--- config.mk ---
export PLATFORM = ihp-sg13g2
export DESIGN_NAME = letc_core_mul_pipe
export DESIGN_NICKNAME = d
export VERILOG_FILES = /design/src/rtl/letc_core_mul_pipe.sv
export SDC_FILE = /design/constraint.sdc
export NUM_CORES = 2
export LEC_CHECK = 0
export ABC_AREA = 0
export BUFFER_PORTS_ARGS = -buffer_cell sg13g2_buf_2
export CAP_MARGIN = 10
export CELL_PAD_IN_SITES_DETAIL_PLACEMENT = 0
export CELL_PAD_IN_SITES_GLOBAL_PLACEMENT = 1
export CORE_AREA = 35 35 710 713
export CTS_CLUSTER_SIZE = 4
export DETAILED_ROUTE_END_ITERATION = 8
export DIE_AREA = 0 0 745 748
export GPL_TIMING_DRIVEN = 0
export PLACE_DENSITY_LB_ADDON = 0.1
export SYNTH_ARGS = -nofsm -noshare
export SYNTH_HDL_FRONTEND = slang
export SYNTH_SLANG_ARGS = --single-unit
--- constraint.sdc ---
create_clock -name i_clk -period 8.9 [get_ports i_clk]
set_clock_uncertainty 0.05 [all_clocks]
set_input_delay 0.445 -clock i_clk [delete_from_list [all_inputs] [get_ports i_clk]]
set_output_delay 0.445 -clock i_clk [all_outputs]
set_load 0.01 [all_outputs]
--- src/rtl/letc_core_mul_pipe.sv ---
// letc_core_mul_pipe: fully pipelined RISC-V M-extension multiplier
// (MUL, MULH, MULHSU, MULHU) for the LETC Core execute stage.
//
// Structure: one input flop stage, then STAGES pipeline stages. Stage 1 holds
// the product. Stages 2..STAGES are plain registers left as retiming slack
// for DSP inference. Latency is 1 + STAGES cycles, and throughput is one op
// per cycle.
//
// Optional feature: define LETC_CORE_MUL_PIPE_FLUSH_EN to add an i_flush
// input. A flush drops every in-flight op, including the op accepted on the
// same edge.
//
// Data and tag registers load only when a valid op moves into them. This
// means o_product, o_result and o_tag keep showing the last delivered op
// during bubbles, and stay zero from reset until the first result.

module letc_core_mul_pipe #(
    parameter int unsigned WIDTH     = 32,
    parameter int unsigned STAGES    = 4,
    parameter int unsigned TAG_WIDTH = 5
) (
    input  logic                   i_clk,
    input  logic                   i_rst,
`ifdef LETC_CORE_MUL_PIPE_FLUSH_EN
    input  logic                   i_flush,
`endif
    input  logic                   i_valid,
    input  logic [1:0]             i_op,
    input  logic [WIDTH-1:0]       i_rs1,
    input  logic [WIDTH-1:0]       i_rs2,
    input  logic [TAG_WIDTH-1:0]   i_tag,
    output logic                   o_valid,
    output logic [WIDTH-1:0]       o_result,
    output logic [2*WIDTH-1:0]     o_product,
    output logic [TAG_WIDTH-1:0]   o_tag,
    output logic                   o_busy
);

    typedef enum logic [1:0] {
        OpMul    = 2'b00,
        OpMulh   = 2'b01,
        OpMulhsu = 2'b10,
        OpMulhu  = 2'b11
    } op_e;

    // Flush request. It is tied low when the feature is compiled out.
    logic flush;
`ifdef LETC_CORE_MUL_PIPE_FLUSH_EN
    assign flush = i_flush;
`else
    assign flush = 1'b0;
`endif

    // ------------------------------------------------------------------
    // Input flop stage
    // ------------------------------------------------------------------
    logic                 in_valid_q;
    op_e                  in_op_q;
    logic [WIDTH-1:0]     in_rs1_q;
    logic [WIDTH-1:0]     in_rs2_q;
    logic [TAG_WIDTH-1:0] in_tag_q;

    logic                 in_load;
    assign in_load = i_valid & ~flush;

    // Capture the incoming op. Operand and tag registers load only for a
    // real op.
    always_ff @(posedge i_clk or posedge i_rst) begin
        if (i_rst) begin
            in_valid_q <= 1'b0;
            in_op_q    <= OpMul;
            in_rs1_q   <= '0;
            in_rs2_q   <= '0;
            in_tag_q   <= '0;
        end else begin
            in_valid_q <= in_load;
            if (in_load) begin
                in_op_q  <= op_e'(i_op);
                in_rs1_q <= i_rs1;
                in_rs2_q <= i_rs2;
                in_tag_q <= i_tag;
            end
        end
    end

    // ------------------------------------------------------------------
    // Stage 1 arithmetic
    // ------------------------------------------------------------------
    // The product of the (WIDTH+1)-bit signed operands is only needed modulo
    // 2^(2*WIDTH). Extending each operand straight to 2*WIDTH bits with the
    // same sign rule gives identical low bits. An unsigned 2*WIDTH multiply
    // then yields exactly those bits, with no unused upper bits.
    logic                 rs1_signed;
    logic                 rs2_signed;
    logic [2*WIDTH-1:0]   rs1_ext;
    logic [2*WIDTH-1:0]   rs2_ext;
    logic [2*WIDTH-1:0]   prod_d;

    // Select operand signedness from the op and form the extended product.
    always_comb begin
        rs1_signed = (in_op_q == OpMulh) || (in_op_q == OpMulhsu);
        rs2_signed = (in_op_q == OpMulh);
        rs1_ext    = {{WIDTH{rs1_signed & in_rs1_q[WIDTH-1]}}, in_rs1_q};
        rs2_ext    = {{WIDTH{rs2_signed & in_rs2_q[WIDTH-1]}}, in_rs2_q};
        prod_d     = rs1_ext * rs2_ext;
    end

    // ------------------------------------------------------------------
    // Pipeline stages 1..STAGES (index 0..STAGES-1)
    // ------------------------------------------------------------------
    logic [STAGES-1:0]    valid_q;
    op_e                  op_q   [STAGES];
    logic [TAG_WIDTH-1:0] tag_q  [STAGES];
    logic [2*WIDTH-1:0]   prod_q [STAGES];

    // Advance valid, op, tag and product in lockstep. A flush clears every
    // valid bit and freezes the data registers.
    always_ff @(posedge i_clk or posedge i_rst) begin
        if (i_rst) begin
            valid_q <= '0;
            for (int i = 0; i < STAGES; i++) begin
                op_q[i]   <= OpMul;
                tag_q[i]  <= '0;
                prod_q[i] <= '0;
            end
        end else begin
            valid_q[0] <= in_valid_q & ~flush;
            if (in_valid_q & ~flush) begin
                op_q[0]   <= in_op_q;
                tag_q[0]  <= in_tag_q;
                prod_q[0] <= prod_d;
            end
            for (int i = 1; i < STAGES; i++) begin
                valid_q[i] <= valid_q[i-1] & ~flush;
                if (valid_q[i-1] & ~flush) begin
                    op_q[i]   <= op_q[i-1];
                    tag_q[i]  <= tag_q[i-1];
                    prod_q[i] <= prod_q[i-1];
                end
            end
        end
    end

    // ------------------------------------------------------------------
    // Outputs
    // ------------------------------------------------------------------
    // Drive outputs from the last stage and pick the architectural half.
    always_comb begin
        o_valid   = valid_q[STAGES-1];
        o_product = prod_q[STAGES-1];
        o_tag     = tag_q[STAGES-1];
        o_result  = (op_q[STAGES-1] == OpMul) ? prod_q[STAGES-1][WIDTH-1:0]
                                              : prod_q[STAGES-1][2*WIDTH-1:WIDTH];
        o_busy    = in_valid_q | (|valid_q);
    end

`ifdef SIMULATION
    // o_valid must never be unknown once reset has been released.
    always @(posedge i_clk) begin
        if (!i_rst) begin
            assert (!$isunknown(o_valid)) else $error("o_valid is X after reset release");
        end
    end
`endif

endmodule

Yosys cells after proc, flatten, opt, wreduce, memory -nomap -nowiden
Cells that the tools add are included.
{"block": "classes", "n_mul": 1, "n_eq_ne": 2, "n_mux": 1, "bitwise": 3, "n_reduce_logical": 3}
{"cell": "$mul 33x33->64", "count": 1}
{"cell": "$mux 32", "count": 1}
{"cell": "$reduce_or 4->1", "count": 1}
{"cell": "$and 1x1->1", "count": 2}
{"cell": "$eq 2x1->1 const B", "count": 1}
{"cell": "$eq 2x2->1 const B", "count": 1}
{"cell": "$logic_not 2->1", "count": 1}
{"cell": "$logic_or 1x1->1", "count": 1}
{"cell": "$or 1x1->1", "count": 1}
{"block": "word_totals", "register_bits": 360, "output_inout_bits": 103, "wordCells": 28}

Logic depth before layout (Yosys ltp)
{"block": "depth", "ltp_word": 4, "ltp_mapped": 44}

Least setup slack after synthesis
Ideal clock, no wire load.
{"block": "synth_timing", "path_type": "reg-to-reg", "from": "register in_op_q[1]", "to": "register prod_q[255] (netlist name)", "setup_ps": 122, "arrival_time_ps": 4496, "required_ps": 8728, "slack_ps": 4232, "stages_incl_launch_ff": 43, "path_cell_list": "dfrbpq_1 > buf_4 > buf_16 > nand2b_1 > buf_8 > o21ai_1 > a21oi_1 > xnor2_1 > a221oi_1 > buf_1 > xnor2_1 > xnor2_1 > buf_1 > or3_1 > buf_2 > nand4_1 > a21o_1 > buf_2 > [7 not listed] > buf_2 > and4_1 > buf_4 > nor4_2 > and4_1 > and4_1 > buf_2 > and2_1 > a221oi_1 > o21ai_1 > a21o_1 > a21o_2 > a21oi_1 > or2_1 > o21ai_1 > a21oi_1 > xnor2_1 > mux2_1"}
{"block": "synth_via", "elab_chain_cells": 4, "elab_cells_between_ends": 6, "cone_classes": "mul: 1; eq/ne: 2; bitwise: 2; reduce/logical: 1"}
{"element": "start, declared", "line": "58", "text": "op_e in_op_q;"}
{"element": "start signal, assigned", "line": "71", "text": "in_op_q <= OpMul;"}
{"element": "start signal, assigned", "line": "78", "text": "in_op_q <= op_e'(i_op);"}
{"element": "$eq 2x1->1 or $eq 2x2->1 (tied branches)", "line": "101, 102"}
{"element": "$logic_or 1x1->1", "line": "101", "text": "rs1_signed = (in_op_q == OpMulh) || (in_op_q == OpMulhsu);"}
{"element": "$and 1x1->1", "line": "103", "text": "rs1_ext = {{WIDTH{rs1_signed & in_rs1_q[WIDTH-1]}}, in_rs1_q};"}
{"element": "$mul 33x33->64 (*)", "line": "105", "text": "prod_d = rs1_ext * rs2_ext;"}
{"element": "end signal, assigned by index", "line": "138", "text": "prod_q[i] <= prod_q[i-1];"}
{"element": "end, declared", "line": "114", "text": "logic [2*WIDTH-1:0] prod_q [STAGES];"}
Every way passes the cells marked *; elsewhere a longest branch is shown, timed or not.
A chain may end at the register's enable or synchronous reset.

Worst setup path after layout
{"block": "layout_timing", "from": "register in_rs2_q[8]", "to": "register prod_q[254] (netlist name)"}
{"block": "layout_via", "elab_chain_cells": 1}
{"element": "start, declared", "line": "60", "text": "logic [WIDTH-1:0] in_rs2_q;"}
{"element": "start signal, assigned", "line": "80", "text": "in_rs2_q <= i_rs2;"}
{"element": "$mul 33x33->64", "line": "105"}
No other way between the ends.

==> results.yml <==
run_status:
  status: "complete, but fails checks"
  violations: "fanout limit"
clock_tree:
  clock_sinks: 360
  root_buffer: "buf_16"
  insertion_delay_ps: 410
  clk_path_buf_depth: 3
  numCtsBuffers: 107
  cts_tree: "built"
  cts.clk_slew.worst_paths_ps: 30
  htreeDepth: 4
  cts_resized: 0
critical_path:
  crit_type: "flip-flop to flip-flop"
  crit_required_ps: 9100
  critPathCaptureType: "flip-flop"
  start_kind: "flip-flop"
  cp_max_fo: 8
  ff2ff_path_depth: 45
  crit_top_cell: "buf_1"
  r2r_slack_ps: 520
  r2r_start: "in_rs2_q[8]$_DFFE_PP0P_"
  timing.rr.end: "prod_q[254]$_DFFE_PP0P_"
  critPathSlowestCell: "o21ai_1"
  worstPathArrival_ps: 8580
  slowest_delay_ps: 600
  startpoint: "in_rs2_q[8]$_DFFE_PP0P_"
drt:
  post_drt_wl_per_cell_um: 48.7
  vias: 85300
  ant_nets: 0
  drc: 0
  wl_metal2_um: 235000
  vias_per_cell: 6.91
  drt-pass1-iter-count: 5
  wl_um: 602000
  metal3_length_um: 280000
  drt_iter0_drc: 8157
  wl_metal4_um: 70000
finish:
  finalNetCount: 12400
  drive_above_1_share: 0.0821
  nFillCells: 31100
  area_growth_pct: 8.84
  layout.cells.non_filler: 12400
floorplan:
  die_w_um: 745
  initial_core_util: 0.299
  chipHeight_um: 748
  core_um2: 454000
  ioPinCount: 177
  rows: 178
  tap_cells: 0
  dieArea_um2: 557000
sta:
  fmax_mhz: 119
  drv_fanout: 2
  fin_setup_tns_ps: 0
  rsz0062_at_grt: "false"
  max_slew_margin: 0.660
  finalMaxSlewViolations: 0
  hold_viol: 0
  finalCritPeriodShare: 0.942
  finalSetupViolCount: 0
  tightestPinTransition_ps: 852
  finalCriticalPeriod_ps: 8380
job:
  maxCapViolations: 0
yosys:
  ys_top_cells_by_count: "nand2_1 (1702), xnor2_1 (1680), o21ai_1 (1063)"
  syn_area_um2: 136000
  synthTopCellsByArea: "xnor2_1 (18%), dfrbpq_1 (13%), nand2_1 (9.1%), o21ai_1 (7.1%), mux2_1 (5.0%)"
  yosys_warnings: 1
  ys_types: 38
  yosys.area.top_type: "xnor2_1"
  netlist_instances: 11400
  yosysSeqAreaShare: 0.130
  synth.net_count: 11500
  syn_area_per_cell_um2: 11.9
  ys_seq_elements: 360
  synth_most_common_cell: "nand2_1"
  synth_ff_type: "dfrbpq_1"
  synth_top_cell_area_share: 0.179
worst_hold_path:
  min_to: "valid_q[3]$_DFF_PP0_"
  hold_start: "valid_q[2]$_DFF_PP0_"
  min_path_cells: 0
  hp-class: "flip-flop to flip-flop"
placed_design:
  portBuffers: 176
  gp_congestion: 0.598
  dp_hpwl_um: 533000
  placedCellCount: 12200
global_route:
  grt_max_degree: 17
  grt_pass1_wl_um: 784000
  grt_util_all_layers: 0.134
  grt_pass1_vias: 80700
  antenna_found_initial: 17
  grt-ovfl-total: 0
## layout by cell type, fill, tap and decap left out, types with 7 or more instances in the layout
cell type | synthesis | layout
nand2_1 | 1702 | 1702
xnor2_1 | 1680 | 1680
buf_1 | 895 | 1521
o21ai_1 | 1063 | 1063
a21oi_1 | 683 | 683
nor2_1 | 631 | 631
xor2_1 | 459 | 459
buf_2 | 230 | 406
mux2_1 | 373 | 373
dfrbpq_1 | 360 | 360
a22oi_1 | 347 | 347
nand4_1 | 343 | 343
a21o_1 | 313 | 313
nand3_1 | 281 | 281
buf_8 | 274 | 277
inv_1 | 240 | 240
and2_1 | 231 | 231
or2_1 | 214 | 214
nor3_1 | 178 | 178
buf_4 | 162 | 162
nand2b_1 | 136 | 136
buf_16 | 21 | 134
or3_1 | 100 | 100
and3_1 | 93 | 93
a221oi_1 | 89 | 89
nor2b_1 | 68 | 68
nor4_1 | 57 | 57
and4_1 | 50 | 50
nand3b_1 | 39 | 39
dlygate4sd3_1 | 0 | 37
or4_1 | 36 | 36
antennanp | 0 | 16
a21oi_2 | 9 | 9
nand2_2 | 7 | 7
## per-stage QoR
| step | setup WS (ps) | util | cell area [um2] | hold WS, ps |
|---|---|---|---|---|
| floorplan | 2140 | - | 136000 | 141 |
| global placement | -1560 | 0.303 | 138000 | 144 |
| detailed placement | 237 | 0.313 | 142000 | 146 |
| CTS | 170 | 0.324 | 147000 | 0.328 |
| global route | 77.5 | 0.326 | 148000 | 21.5 |
| finish | 518 | 0.326 | 148000 | 146 |
## final cells by class
type                    count  area, um2  share of cell area
multi-input cells        9197      98700               0.667
inverters                 243       1330             0.00897
diodes                     16       87.1            0.000588
flip-flops and latches    360      17600               0.119
plain buffers            1582      18300               0.124
repair buffers            842       6810              0.0460
clock buffers             113       5130              0.0346
## registers in the layout, indices dropped and copies added, names as in the netlist
signal / cells
in_valid_q: 1
o_tag: 5
op_q: 8
prod_q: 192
in_rs1_q: 32
tag_q: 15
o_product: 64
in_tag_q: 5
valid_q: 4
in_rs2_q: 32
in_op_q: 2
## metal layers
layer	vias up	global-route usage	share of wire
Metal5	-	0.0109	0.029
Metal2	40200	0.263	0.39
Metal1	40000	-	-
Metal3	4592	0.231	0.47
Metal4	553	0.0358	0.12
## what timing repair did
item,4_1_cts,5_1_grt
endpoints found under the hold margin,5,32
hold buffers,5,32
setup buffers,0,4
setup endpoints to repair,0,6
## how the worst max path moves through the flow
stage / endpoint / slack, ps / cells past startpoint
6_report: prod_q[254]$_DFFE_PP0P_ / 520 / 45
5_1_grt: prod_q[255]$_DFFE_PP0P_ / 80 / 45
4_1_cts: prod_q[254]$_DFFE_PP0P_ / 170 / 45
3_5_place_dp: prod_q[254]$_DFFE_PP0P_ / 240 / 45
3_3_place_gp: in_rs2_q[2]$_DFFE_PP0P_ / -1560 / 2
2_1_floorplan: in_op_q[0]$_DFFE_PP0P_ / 2140 / 1
## worst max-delay path, delay by kind of cell, from the launching register on
kind	cells	cell delay, ps
DFF	1	280
AOI/OAI and AO/OA	8	1370
buffers and inverters	17	3220
xor gates and xnor gates	6	1140
and+or+nand+nor	14	2130
## kinds of logic after synthesis
| logic type | Yosys count | synth area share |
|---|---|---|
| simple gates | 4180 | 0.264 |
| buf+inv | 1825 | 0.145 |
| xor+xnor | 2139 | 0.228 |
| mux | 373 | 0.0498 |
| flops | 360 | 0.130 |
| compound gates | 2505 | 0.184 |
Power is left out: the tool's default activity adds up to more than one toggle a clock period on the data nets, which glitch-free logic cannot reach.
